<file path="src/rtl/issue_scoreboard.sv">
// Decode-stage issue control: per-register pending-result counters and
// write-back port reservation, with stall/issue decisions and a stall counter.
module issue_scoreboard #(
  parameter int unsigned REG_ADDR = 5,
  parameter int unsigned LD_LAT   = 2,
  parameter int unsigned MUL_LAT  = 5,
  parameter int unsigned WB_ALU   = 3,
  parameter int unsigned WB_MUL   = 6
) (
  input  logic                clk,
  input  logic                reset,
  input  logic                id_valid,
  input  logic [REG_ADDR-1:0] id_src1,
  input  logic [REG_ADDR-1:0] id_src2,
  input  logic                id_use_src1,
  input  logic                id_use_src2,
  input  logic [REG_ADDR-1:0] id_dst,
  input  logic                id_regwrite,
  input  logic                id_memread,
  input  logic                id_is_mult,
  input  logic                branch_taken,
  output logic                stall,
  output logic                id_issue,
  output logic [1:0]          wb_owner,
  output logic                busy,
  output logic [15:0]         stall_count
);

  localparam int unsigned NREG = 1 << REG_ADDR;
  localparam int unsigned PW   = (MUL_LAT > 1) ? $clog2(MUL_LAT) : 1;
  localparam logic [PW-1:0] MUL_SET = PW'(MUL_LAT - 1);
  localparam logic [PW-1:0] LD_SET  = PW'(LD_LAT - 1);
  localparam logic [WB_MUL-1:0] ALU_BIT = WB_MUL'(1) << (WB_ALU - 1);
  localparam logic [WB_MUL-1:0] MUL_BIT = WB_MUL'(1) << (WB_MUL - 1);

  // r0 carries no state: the array starts at index 1.
  logic [PW-1:0]     pend_q [1:NREG-1];
  logic [PW-1:0]     pend_d [1:NREG-1];
  logic [WB_MUL-1:0] slot_alu_q, slot_alu_d;
  logic [WB_MUL-1:0] slot_mul_q, slot_mul_d;
  logic [1:0]        wb_owner_q, wb_owner_d;
  logic              busy_q, busy_d;
  logic [15:0]       stall_count_q, stall_count_d;

  logic              raw_hit, waw_hit, port_hit;
  logic [WB_MUL-1:0] alu_sh, mul_sh, taken;
  logic              reserve;

  always_comb begin
    raw_hit = 1'b0;
    waw_hit = 1'b0;
    for (int unsigned i = 1; i < NREG; i++) begin
      if (pend_q[i] != '0) begin
        if (id_use_src1 && id_src1 == REG_ADDR'(i)) raw_hit = 1'b1;
        if (id_use_src2 && id_src2 == REG_ADDR'(i)) raw_hit = 1'b1;
        if (id_regwrite && id_dst == REG_ADDR'(i))  waw_hit = 1'b1;
      end
    end
  end

  // Port conflict is judged against the vectors as they will look after this edge's shift.
  always_comb begin
    alu_sh   = slot_alu_q >> 1;
    mul_sh   = slot_mul_q >> 1;
    taken    = alu_sh | mul_sh;
    port_hit = id_regwrite & (id_is_mult ? taken[WB_MUL-1] : taken[WB_ALU-1]);
  end

  always_comb begin
    stall    = reset & id_valid & ~branch_taken & (raw_hit | waw_hit | port_hit);
    id_issue = reset & id_valid & ~branch_taken & ~stall;
    reserve  = id_issue & id_regwrite;
  end

  always_comb begin
    busy_d = 1'b0;
    for (int unsigned i = 1; i < NREG; i++) begin
      pend_d[i] = (pend_q[i] != '0) ? pend_q[i] - 1'b1 : '0;
      if (reserve && id_dst == REG_ADDR'(i)) begin
        if (id_is_mult)      pend_d[i] = MUL_SET;
        else if (id_memread) pend_d[i] = LD_SET;
        else                 pend_d[i] = '0;
      end
      if (pend_d[i] != '0) busy_d = 1'b1;
    end
  end

  // Bit 0 of the current vectors is the slot that writes back in the coming cycle.
  always_comb begin
    slot_alu_d    = alu_sh | ((reserve && !id_is_mult) ? ALU_BIT : '0);
    slot_mul_d    = mul_sh | ((reserve &&  id_is_mult) ? MUL_BIT : '0);
    wb_owner_d    = {slot_mul_q[0], slot_alu_q[0]};
    stall_count_d = (stall && stall_count_q != '1) ? stall_count_q + 16'd1 : stall_count_q;
  end

  always_ff @(posedge clk or negedge reset) begin
    if (!reset) begin
      for (int unsigned i = 1; i < NREG; i++) pend_q[i] <= '0;
      slot_alu_q    <= '0;
      slot_mul_q    <= '0;
      wb_owner_q    <= '0;
      busy_q        <= 1'b0;
      stall_count_q <= '0;
    end else begin
      for (int unsigned i = 1; i < NREG; i++) pend_q[i] <= pend_d[i];
      slot_alu_q    <= slot_alu_d;
      slot_mul_q    <= slot_mul_d;
      wb_owner_q    <= wb_owner_d;
      busy_q        <= busy_d;
      stall_count_q <= stall_count_d;
    end
  end

  assign wb_owner    = wb_owner_q;
  assign busy        = busy_q;
  assign stall_count = stall_count_q;

endmodule

</file>
<file path="config.mk">
export PLATFORM = asap7
export DESIGN_NAME = issue_scoreboard
export DESIGN_NICKNAME = d
export VERILOG_FILES = /design/src/rtl/issue_scoreboard.sv
export SDC_FILE = /design/constraint.sdc
export NUM_CORES = 1
export LEC_CHECK = 0
export BUFFER_PORTS_ARGS = -buffer_cell BUFx2_ASAP7_75t_R
export CAP_MARGIN = 10
export CORE_ASPECT_RATIO = 2
export CORE_MARGIN = 1
export CORE_UTILIZATION = 56
export CORNER = TC
export CTS_BUF_LIST = BUFx16f_ASAP7_75t_R
export CTS_CLUSTER_SIZE = 28
export DETAILED_ROUTE_END_ITERATION = 16
export GPL_TIMING_DRIVEN = 1
export PLACE_DENSITY_LB_ADDON = 0.25
export SLEW_MARGIN = 15
export SYNTH_ARGS = -nofsm -noshare
export SYNTH_HDL_FRONTEND = slang
export SYNTH_SLANG_ARGS = --single-unit
</file>
<file path="constraint.sdc">
# times in ps, capacitances in fF
create_clock -name clk -period 530 [get_ports clk]
set_input_delay 132.5 -clock clk [delete_from_list [all_inputs] [get_ports clk]]
set_output_delay 132.5 -clock clk [all_outputs]
set_load 2 [all_outputs]
</file>
==> results by group, run 1 <==
Clock tree
  – Post-CTS Hold Fix Bufs: 0
  – CTS buffer count: 17
  – Clock Latency Late Sink: 61 ps
  – H-Tree Depth: 4
  – CTS tree: done
  – Clk Tree Root Cell: BUFx16f
  – Clock buffer depth: 2
  – TritonCTS Sinks: 121
  – Worst-path clk slew: 11 ps

Pwr
  – PwrDens: 5050 mW/mm^2
  – Leakage: 121 nW
  – Peak VDD IR: 3.33 mV

Worst setup path
  – Worst R2R Start: pend_q[6]$_DFF_PN0_
  – Reg2reg setup slack: 5 ps
  – Worst EP arrival: 404 ps
  – Reg2reg end: busy$_DFF_PN0_
  – Critical path endpoint: stall
  – WP data required: 398 ps
  – CP Cell Sequence: BUFx6f > BUFx12f > NAND2x1 > OR5x1 > AO21x1 > AND4x1 > AND4x1 > OA211x2 > AND2x4 > NOR2x1 > BUFx3
  – Crit path capture type: primary output
  – Worst path depth: 11
  – WS Path Type: input port to primary output
  – Top delay family on crit path: simple AND/OR/NAND/NOR gates
  – Largest fanout on the critical path: 7
  – Slowest CP cell: OA211x2
  – CP peak stage delay: 40 ps
  – Crit start category: input port
  – Most used cell along the critical path: AND4x1
  – Reg2Reg Depth: 12
  – Worst Setup SP: id_src2[2]
  – CP bufs+invs: 3

Place
  – Area after DPL: 126 um^2
  – PortBufs: 44
  – DPL Wire Length: 2420 um
  – Final Wtd Congestion: 0.644
  – # placed instances: 1148

Synth
  – Netlist cell types: 40
  – Sequential-to-total area share from yosys stat: 0.422
  – Ys Warns: 1
  – Register bit total from synthesis: 121
  – Async SR Flop Fraction: 1.00
  – Syn avg cell area: 0.137 um^2
  – Cells after Synth: 792
  – Main flop type after synthesis: DFFASRHQNx1
  – Cell Area, Synth: 109 um^2

Timing
  – Final Skew: 7.29 ps
  – RSZ-0062 raised after global routing: yes
  – Final hold vios: 0
  – Max Freq: 1.86 GHz
  – Tmin final: 537 ps
  – Crit share post-route: 1.01
  – Final worst slack: -6.85 ps
  – Measured slew at the worst slew-check pin: 201 ps
  – Setup violators final: 2
  – Max-slew headroom: 0.372
  – Max Transition Viols Final: 0

Cells and area
  – Fin util: 0.722
  – Synth-to-Final Area Change: 26.2%
  – Share of post-route cells with drive strength above 1: 0.308
  – Total Nets Final: 1064
  – Post-route cell area: 137 um^2
  – # diodes: 0
  – Non-Filler Instances: 1195

Floorplanning
  – Starting Density: 0.572
  – Die Height: 21.7 um
  – Die Wd: 11.9 um
  – Die area: 257 um^2
  – Rows: 72
  – Core area: 190 um^2
  – Ports: 45

Detailed routing
  – WL final: 3020 um
  – DR WL M3: 1690 um
  – Detailed-route DRC error count: 0
  – DRT iter0 DRCs: 238
  – DRT M2 WL: 749 um
  – DR WL/cell: 2.52 um
  – Vias per inst: 7.54
  – Drt pass-1 iters: 4
  – Vias: 9005
  – M4 WL post-DR: 306 um
  – Remaining antenna violation count: 0

Global route
  – First-pass GRT wire length: 4490 um
  – Number of global-route vias before repair: 8324
  – Global route overflow: 0
  – Largest net degree at the start of global routing: 66
  – Gr usage total: 0.145

Status
  – Status: finished with violations
  – Failing checks: negative setup slack

Flow run
  – Max Cap Viol: 0

Worst hold path
  – Hold WC Path Type: flip-flop to flip-flop
  – Critical hold path startpoint: slot_mul_q[5]$_DFF_PN0_
==> layout by cell type, fill, tap and decap left out, types with 20 or more instances in the layout <==
cell type    synthesis  routed
AND2x2              34      32
AND3x1              49      48
AND4x1              27      25
AO21x1              66      66
AO32x1              20      20
AOI21x1             20      20
BUFx2               26      25
BUFx3                6      88
BUFx6f               5      21
DFFASRHQNx1        121     121
INVx1               97      86
NAND2x1             34      33
NOR2x1              30      30
OAI21x1             25      25
OR2x2               38      35
OR3x1               28      28
OR4x1               47      47
OR5x1               27      27
TIEHIx1              1     121
==> layer usage <==
layer  global-route usage  vias up  share of wire
M1                      -     3248              -
M2                  0.247     4845           0.25
M3                  0.325      749           0.56
M4                 0.0388      163           0.10
M5                 0.0910        0          0.091
M6                      0        0              0
M7                      0        -              0
==> cells in the mapped netlist (all sizes together) (2+ instances only) <==
master	number	area share
XNOR2	13	0.019
OA21	17	0.016
OR4	47	0.044
OA33	4	0.0054
OAI21	25	0.027
NAND2	37	0.031
AO33	4	0.0054
AND5	4	0.0043
AND4	28	0.026
NAND3	6	0.0089
AOI22	8	0.011
NOR2	30	0.024
INV	98	0.040
OA211	4	0.0043
DFFASRHQN	121	0.42
OR5	27	0.029
AO21	66	0.053
AO22	10	0.013
AO211	2	0.0043
AO221	5	0.0067
AND3	49	0.039
AND2	34	0.027
AO32	20	0.021
OR2	38	0.031
BUF	40	0.032
NOR3	2	0.0030
AOI21	20	0.021
OR3	28	0.023
==> sequential cells by signal, indices dropped and copies added, names as in the netlist <==
signal       flops
slot_alu_q       3
wb_owner         2
stall_count     16
busy             1
pend_q          93
slot_mul_q       6
==> final cells by class <==
type | instances | area [um^2]
Timing Repair Buffer | 146 | 15.0
Sequential cell | 121 | 45.9
Clock inverter | 13 | 0.831
Inverter | 98 | 4.62
Tie cell | 121 | 5.29
Clock buffer | 17 | 5.45
Multi-Input combinational cell | 535 | 56.0
Fill cell | 971 | 52.8
Tap cell | 144 | 4.20
==> worst min-delay path by stage <==
stage	end	slack (ps)	cells after the start
2_1_floorplan	slot_alu_q[0]$_DFF_PN0_	47	1
3_3_place_gp	slot_mul_q[1]$_DFF_PN0_	47	1
3_5_place_dp	slot_mul_q[4]$_DFF_PN0_	47	1
4_1_cts	slot_mul_q[4]$_DFF_PN0_	42	1
5_1_grt	slot_mul_q[4]$_DFF_PN0_	44	1
6_report	slot_mul_q[4]$_DFF_PN0_	42	1
==> report_power, final <==
group / switching, mW / internal, mW
Combinational: 0.0796 / 0.0684
Sequential: 0.0144 / 0.177
Clock: 0.129 / 0.225
==> metrics by stage <==
stage          TNS [ps]  hold WS [ps]  worst slack, ps  power, mW
6_report          -11.3          41.6            -6.85      0.694
5_1_grt           -18.7          43.7            -10.0      0.708
4_1_cts           -2.20          42.4            -1.63      0.690
3_5_place_dp       -177          47.0            -28.6      0.329
3_3_place_gp       -181          46.7            -29.6      0.328
2_1_floorplan     -9.57          46.6            -8.28      0.290
==> repair_timing <==
action	in CTS	in global routing
endpoints found under the setup margin	2	2
setup buffers	14	0
cloned	4	0
pin swaps	35	9
resized for setup	84	7
==> logic make-up (layout without fill, tap and decap cells) <==
logic type,count (synthesis),count (layout),synth area share
AND/OR/NAND/NOR,330,332,0.291
AO/OA/AOI/OAI,189,190,0.196
other,1,121,0.000402
flip-flops,121,121,0.422
XOR/XNOR,13,13,0.0192
buffers and inverters,138,274,0.0719
Note: power is estimated with default switching activity, not from simulation.
==> run 2, diff against run 1 <==
--- a/config.mk
+++ b/config.mk
@@ -5,11 +5,12 @@
 export SDC_FILE = /design/constraint.sdc
 export NUM_CORES = 1
 export LEC_CHECK = 0
+export ABC_AREA = 1
 export BUFFER_PORTS_ARGS = -buffer_cell BUFx2_ASAP7_75t_R
 export CAP_MARGIN = 10
 export CORE_ASPECT_RATIO = 2
 export CORE_MARGIN = 1
-export CORE_UTILIZATION = 56
+export CORE_UTILIZATION = 57
 export CORNER = TC
 export CTS_BUF_LIST = BUFx16f_ASAP7_75t_R
 export CTS_CLUSTER_SIZE = 28
==> results by group, run 2 <==
Clock tree
  – TritonCTS Sinks: 121 (unchanged)
  – Clock Latency Late Sink: 63 ps (+2 ps)
  – CTS buffer count: 17 (unchanged)
  – Clk Tree Root Cell: BUFx16f
  – Worst-path clk slew: 11 ps (about the same)
  – CTS tree: done
  – H-Tree Depth: 4 (unchanged)
  – Clock buffer depth: 2 (unchanged)
  – Post-CTS Hold Fix Bufs: 0 (unchanged)

Detailed routing
  – WL final: 3350 um (+11%)
  – Vias per inst: 6.37 (-15%)
  – DR WL/cell: 2.09 um (-17%)
  – Remaining antenna violation count: 0 (unchanged)
  – DRT iter0 DRCs: 174 (-27%)
  – Vias: 10200 (+13%)
  – Detailed-route DRC error count: 0 (unchanged)
  – Drt pass-1 iters: 6 (+2)

Synth
  – Async SR Flop Fraction: 1.00 (unchanged)
  – Cell Area, Synth: 138 um^2 (+27%)
  – Main flop type after synthesis: DFFASRHQNx1
  – Register bit total from synthesis: 121 (unchanged)
  – Ys Warns: 1 (unchanged)
  – Cells after Synth: 1102 (+39%)
  – Sequential-to-total area share from yosys stat: 0.332 (-0.0895)
  – Synth top cells by count: INVx1, NOR2x1, NAND2x1, DFFASRHQNx1, NAND3x1
  – Area leader, netlist: DFFASRHQNx1
  – Count leader, synth: INVx1
  – Netlist cell types: 27 (-33%)
  – Top cells by area, synth: DFFASRHQNx1, NOR2x1, NAND2x1, NAND3x1, INVx1
  – Syn avg cell area: 0.125 um^2 (-8.8%)
  – Synth top area share: 0.332 (-0.0895)

Status
  – Status: completed

Floorplanning
  – Die Wd: 13 um (+9.7%)
  – Rows: 81 (+13%)
  – Ports: 45 (unchanged)
  – Die Height: 24 um (+11%)
  – Die area: 312 um^2 (+21%)
  – Starting Density: 0.575 (+0.00332)
  – Core area: 240 um^2 (+26%)

Worst setup path
  – Worst EP arrival: 392 ps (-12 ps)
  – WS Path Type: input port to primary output
  – Worst Setup SP: id_src1[1]
  – WP data required: 398 ps (about the same)
  – Crit path capture type: primary output
  – Largest fanout on the critical path: 6 (-1)
  – Worst R2R Start: pend_q[84]$_DFF_PN0_
  – Crit start category: input port

Timing
  – Measured slew at the worst slew-check pin: 233 ps (+32.0 ps)
  – Min Hold Slack: 42.4 ps (+0.795 ps)
  – Max-slew headroom: 0.272 (-0.0999)
  – Max Freq: 1.91 GHz (+2.4%)
  – Max Transition Viols Final: 0 (unchanged)
  – Final worst slack: 5.49 ps (+12.3 ps)
  – Setup violators final: 0 (-2)
  – Tmin final: 525 ps (-12.3 ps)
  – Crit share post-route: 0.990 (-0.0233)
  – Final Skew: 8.08 ps (+0.790 ps)
  – Final hold vios: 0 (unchanged)

Global route
  – Gr usage total: 0.134 (-0.0111)
  – Largest net degree at the start of global routing: 73 (+11%)
  – First-pass GRT wire length: 5070 um (+13%)
  – Global route overflow: 0 (unchanged)
  – Number of global-route vias before repair: 9647 (+16%)

Cells and area
  – Max reg flops: 93 (unchanged)
  – Biggest register: pend_q
  – Post-route cell area: 176 um^2 (+28%)
  – # diodes: 0 (unchanged)
  – Total Nets Final: 1451 (+36%)
  – Most frequent cells in the layout: INVx1, NOR2x1, NAND2x1
  – Most common cell after layout, fill and taps aside: INVx1
  – Synth-to-Final Area Change: 27.2%
  – Share of post-route cells with drive strength above 1: 0.259 (-0.0493)

Pwr
  – Logic pwr share: 0.192 (-0.022)
  – Clock share of power: 0.566 (+0.056)
  – Share of power burned in registers: 0.242 (-0.035)
  – PwrDens: 3980 mW/mm^2 (-21%)
  – Leakage: 153 nW (+27%)
  – Sw Pwr: 0.249 mW (+12%)
  – Internal power: 0.449 mW (-4.6%)
  – Sw Share: 0.357 (+0.0359)
  – Peak VDD IR: 4.35 mV (+31%)

Flow run
  – Max Cap Viol: 0 (unchanged)

Place
  – PortBufs: 44 (unchanged)
  – Post-Place Setup Slack: -29.2 ps (-0.549 ps)
  – Area after DPL: 162 um^2 (+28%)
  – DPL Wire Length: 2730 um (+13%)
  – Final Wtd Congestion: 0.607 (-5.7%)

Worst hold path
  – Critical hold path startpoint: slot_alu_q[2]$_DFF_PN0_
  – Hold WC Path Type: flip-flop to flip-flop
## run 2: critical path, stage by stage
cell and delay (ps):
BUFx3 25, NOR2x2 21, BUFx3 22, INVx1 14, NOR3x1 16, OAI21x1 13, NAND2x1 17, NOR2x1 15
NAND2x1 16, NOR2x1 13, NAND2x1 20, NOR2x2 14, BUFx6f 20, NOR2x2 11, BUFx6f 18
## run 2: through the flow
step           setup TNS (ps)   util  instances  total power [mW]
4_1_cts                -0.222  0.720       1586             0.695
6_report                    0  0.732       1602             0.699
2_1_floorplan               0      -       1222             0.256
3_5_place_dp             -112  0.675       1537             0.294
3_3_place_gp            -96.7  0.675       1537             0.293
5_1_grt                 -3.55  0.732       1602             0.717
## run 2: cells by family (layout without fill, tap and decap cells)
| group | count (synthesis) | count (layout) | share of synthesized area |
|---|---|---|---|
| other cells | 1 | 121 | 0.000317 |
| buf+inv | 225 | 443 | 0.0836 |
| compound gates | 193 | 193 | 0.150 |
| xor+xnor | 8 | 8 | 0.00930 |
| simple gates | 554 | 554 | 0.424 |
| flops | 121 | 121 | 0.332 |
## run 2: final cells by class
type	instances	area, um^2
clock buffers	17	5.45
repair buffers	212	20.9
clock inverters	15	2.30
tie cells	121	5.29
well taps	162	4.72
inverters	199	9.14
flip-flops and latches	121	45.9
multi-input cells	755	81.8
fillers	1232	64.2
## run 2: per-layer routing
metal,track usage,vias to the layer above,routed length (um)
M7,0,-,0
M6,0,0,0
M5,0.0586,0,196
M4,0.0295,87,246
M3,0.325,547,2030
M2,0.226,5580,883
M1,-,3996,-
## run 2: final timing paths
kind / endpoint / slack, ps / depth (start not counted)
setup / recovery: stall / 5 / 15
hold / removal: slot_alu_q[1]$_DFF_PN0_ / 42 / 1
setup reg to reg: busy$_DFF_PN0_ / 39 / 19
hold reg to reg: slot_alu_q[1]$_DFF_PN0_ / 42 / 1
max in group asynchronous: pend_q[49]$_DFF_PN0_ / 340 / 2
min in group asynchronous: pend_q[20]$_DFF_PN0_ / 114 / 2
## run 2: power groups by stage
stage	logic, mW	clock network (mW)	registers [mW]
3_5_place_dp	0.122	0	0.172
3_3_place_gp	0.121	0	0.172
4_1_cts	0.128	0.397	0.169
5_1_grt	0.140	0.409	0.169
2_1_floorplan	0.0844	0	0.172
6_report	0.134	0.395	0.169
## run 2: repair_timing
item | 4_1_cts | 5_1_grt
gates cloned | 0 | 1
pin swaps | 16 | 42
setup buffers | 17 | 17
endpoints found under the setup margin | 2 | 2
gates resized for setup | 32 | 40
==> run 3, diff against run 2 <==
--- a/config.mk
+++ b/config.mk
@@ -17,6 +17,7 @@
 export DETAILED_ROUTE_END_ITERATION = 16
 export GPL_TIMING_DRIVEN = 1
 export PLACE_DENSITY_LB_ADDON = 0.25
+export SETUP_SLACK_MARGIN = 40.0
 export SLEW_MARGIN = 15
 export SYNTH_ARGS = -nofsm -noshare
 export SYNTH_HDL_FRONTEND = slang
==> results by group, run 3 (synthesized netlist as in run 2, its figures left out) <==
Status
  – Status: completed

Timing
  – Max Transition Viols Final: 0 (unchanged)
  – Min Hold Slack: 41.4 ps (-1.00 ps)
  – Max-slew headroom: 0.556 (+0.284)
  – Tmin final: 526 ps (+1.03 ps)
  – RSZ-0062 raised after global routing: yes
  – Final worst slack: 4.46 ps (-1.03 ps)
  – Measured slew at the worst slew-check pin: 142 ps (-91.0 ps)
  – Final Skew: 9.83 ps (+1.75 ps)
  – Setup TNS: 0 ps (unchanged)
  – Max Freq: 1.90 GHz (-0.20%)
  – Crit share post-route: 0.992 (+0.00195)
  – Setup violators final: 0 (unchanged)
  – Final hold vios: 0 (unchanged)

Floorplanning
  – Ports: 45 (unchanged)
  – Rows: 81 (unchanged)
  – Core area: 240 um^2 (unchanged)
  – Starting Density: 0.575 (unchanged)
  – Die Height: 24 um (unchanged)
  – Die area: 312 um^2 (unchanged)
  – Die Wd: 13 um (unchanged)

Cells and area
  – Most common cell after layout, fill and taps aside: INVx1
  – Multi-input logic area: 83.1 um^2 (+1.6%)
  – Filler cell count: 1191 (-3.3%)
  – Synth-to-Final Area Change: 30.8%
  – Fin util: 0.753 (+0.0209)
  – Most frequent cells in the layout: INVx1, NOR2x1, BUFx3
  – # diodes: 0 (unchanged)
  – Biggest register: pend_q
  – Max reg flops: 93 (unchanged)
  – Share of post-route cells with drive strength above 1: 0.281 (+0.0219)
  – Register area: 45.9 um^2 (unchanged)
  – Total Nets Final: 1474 (+1.6%)

Worst setup path
  – Crit path capture type: primary output
  – Reg2Reg Depth: 19 (unchanged)
  – Slowest CP cell: NOR2x1
  – CP bufs+invs: 5 (unchanged)
  – Most used cell along the critical path: NOR2x1
  – WP data required: 398 ps (about the same)
  – Top delay family on crit path: simple AND/OR/NAND/NOR gates
  – Crit start category: input port
  – CP peak stage delay: 25 ps (about the same)
  – Worst path depth: 14 (-1)
  – Worst EP arrival: 393 ps (about the same)
  – Largest fanout on the critical path: 5 (-1)
  – CP Cell Sequence: BUFx4f > BUFx6f > NAND2x1 > NOR2x1 > NAND2x1 > NOR2x1 > INVx1 > NAND3x1 > NOR2x1 > AOI21x1 > NOR2x1 > NAND3x1 > INVx2 > BUFx6f
  – WS Path Type: input port to primary output

Global route
  – Number of global-route vias before repair: 10100 (+4.2%)
  – Gr usage total: 0.139 (+0.00544)
  – Global route overflow: 0 (unchanged)
  – First-pass GRT wire length: 5270 um (+3.8%)
  – Largest net degree at the start of global routing: 118 (+62%)

Detailed routing
  – DR WL M3: 2140 um (+5.8%)
  – DR WL/cell: 2.15 um (+2.5%)
  – Detailed-route DRC error count: 0 (unchanged)
  – Vias per inst: 6.46 (+1.4%)
  – WL final: 3490 um (+4.0%)
  – Vias: 10500 (+2.9%)
  – DRT iter0 DRCs: 130 (-25%)
  – DRT M2 WL: 921 um (+4.3%)
  – M4 WL post-DR: 224 um (-8.9%)
  – Drt pass-1 iters: 4 (-2)
  – Remaining antenna violation count: 0 (unchanged)

Worst hold path
  – Hold WC Path Type: flip-flop to flip-flop
  – Hold path depth: 1 (unchanged)

Pwr
  – Leakage: 161 nW (+4.7%)
  – Peak VDD IR: 4.00 mV (-8.1%)
  – PwrDens: 3870 mW/mm^2 (-2.7%)
  – Total power draw: 0.699 mW (about the same)

Clock tree
  – Clock buffer depth: 2 (unchanged)
  – CTS tree: done
  – Clk Tree Root Cell: BUFx16f
  – TritonCTS Sinks: 121 (unchanged)
  – H-Tree Depth: 4 (unchanged)
  – Post-CTS Hold Fix Bufs: 0 (unchanged)
  – Clock Latency Late Sink: 63 ps (about the same)
  – Worst-path clk slew: 12 ps (about the same)
  – CTS buffer count: 17 (unchanged)

Place
  – DPL Wire Length: 2790 um (+2.3%)
  – Post-Place Setup Slack: -25.9 ps (+3.29 ps)
  – Final Wtd Congestion: 0.609 (+0.36%)
  – PortBufs: 44 (unchanged)

Flow run
  – Max Cap Viol: 0 (unchanged)
[run 3: changes by cell type in the layout (fill, tap and decap cells not counted), moves of 3 or more]
cell,previous run,this run
INVx5,3,6
INVx1,178,175
BUFx3,132,143
NAND3x2,4,9
BUFx6f,44,48
NAND2x2,10,17
NAND3x1,75,71
BUFx12f,0,7
NAND2x1,149,142
INVx3,6,12
[run 3: timing repair]
item,4_1_cts,5_1_grt
gates resized for setup,72,10
cloned,1,1
endpoints found under the setup margin,3,3
setup buffers,25,5
pin swaps,55,15
[run 3: report_power, final]
part,switching (mW),internal [mW],leakage [nW],total (mW)
Sequential,0.00509,0.165,17.7,0.170
Combinational,0.0904,0.0533,132,0.144
Clock,0.151,0.234,10.5,0.385
Total,0.246,0.452,161,0.699
[run 3: path summary, 6_finish.rpt]
path / slack (ps) / from / end
max in group asynchronous: 292 / reset / pend_q[23]$_DFF_PN0_
worst min register to register: 41 / slot_alu_q[1]$_DFF_PN0_ / slot_alu_q[0]$_DFF_PN0_
worst min-delay path: 41 / slot_alu_q[1]$_DFF_PN0_ / slot_alu_q[0]$_DFF_PN0_
worst max register to register: 52 / pend_q[66]$_DFF_PN0_ / busy$_DFF_PN0_
worst max-delay path: 4 / id_dst[0] / id_issue
min in group asynchronous: 63 / reset / wb_owner[1]$_DFF_PN0_
[run 3: layout make-up]
cell class                      count  area share
Sequential cell                   121       0.254
Tap cell                          162      0.0262
Clock buffer                       17      0.0302
Clock inverter                     15      0.0115
Tie cell                          121      0.0293
Timing Repair Buffer              233       0.136
Multi-Input combinational cell    756       0.461
Timing Repair inverter              1    0.000323
Inverter                          199      0.0517
[run 3: per-layer routing]
metal	GRT usage	vias to the layer above	part of all wire
M1	-	4038	-
M2	0.231	5802	0.26
M3	0.349	563	0.62
M4	0.0247	99	0.064
M5	0.0565	0	0.056
M6	0	0	0
M7	0	-	0
[run 3: through the flow]
step           instance area (um^2)  instances
6_report                        181       1625
5_1_grt                         181       1625
4_1_cts                         179       1618
3_5_place_dp                    165       1560
3_3_place_gp                    165       1560
2_1_floorplan                   145       1222
[run 3: worst register-to-register path, stage by stage (launching register included)]
cell         delay [ps]
DFFASRHQNx1          70
AND3x1               51
INVx1                24
NAND2x1              23
NAND2x1              14
NOR2x1               13
NAND2x1              11
OAI21x1              16
NAND2x1              16
NOR2x2               15
BUFx6f               19
BUFx3                34
NAND3x2              20
OAI21x1              34
NOR2x1               22
NAND2x1              16
NOR2x1               17
NAND2x1              15
NOR2x1               15
NAND3x1              13
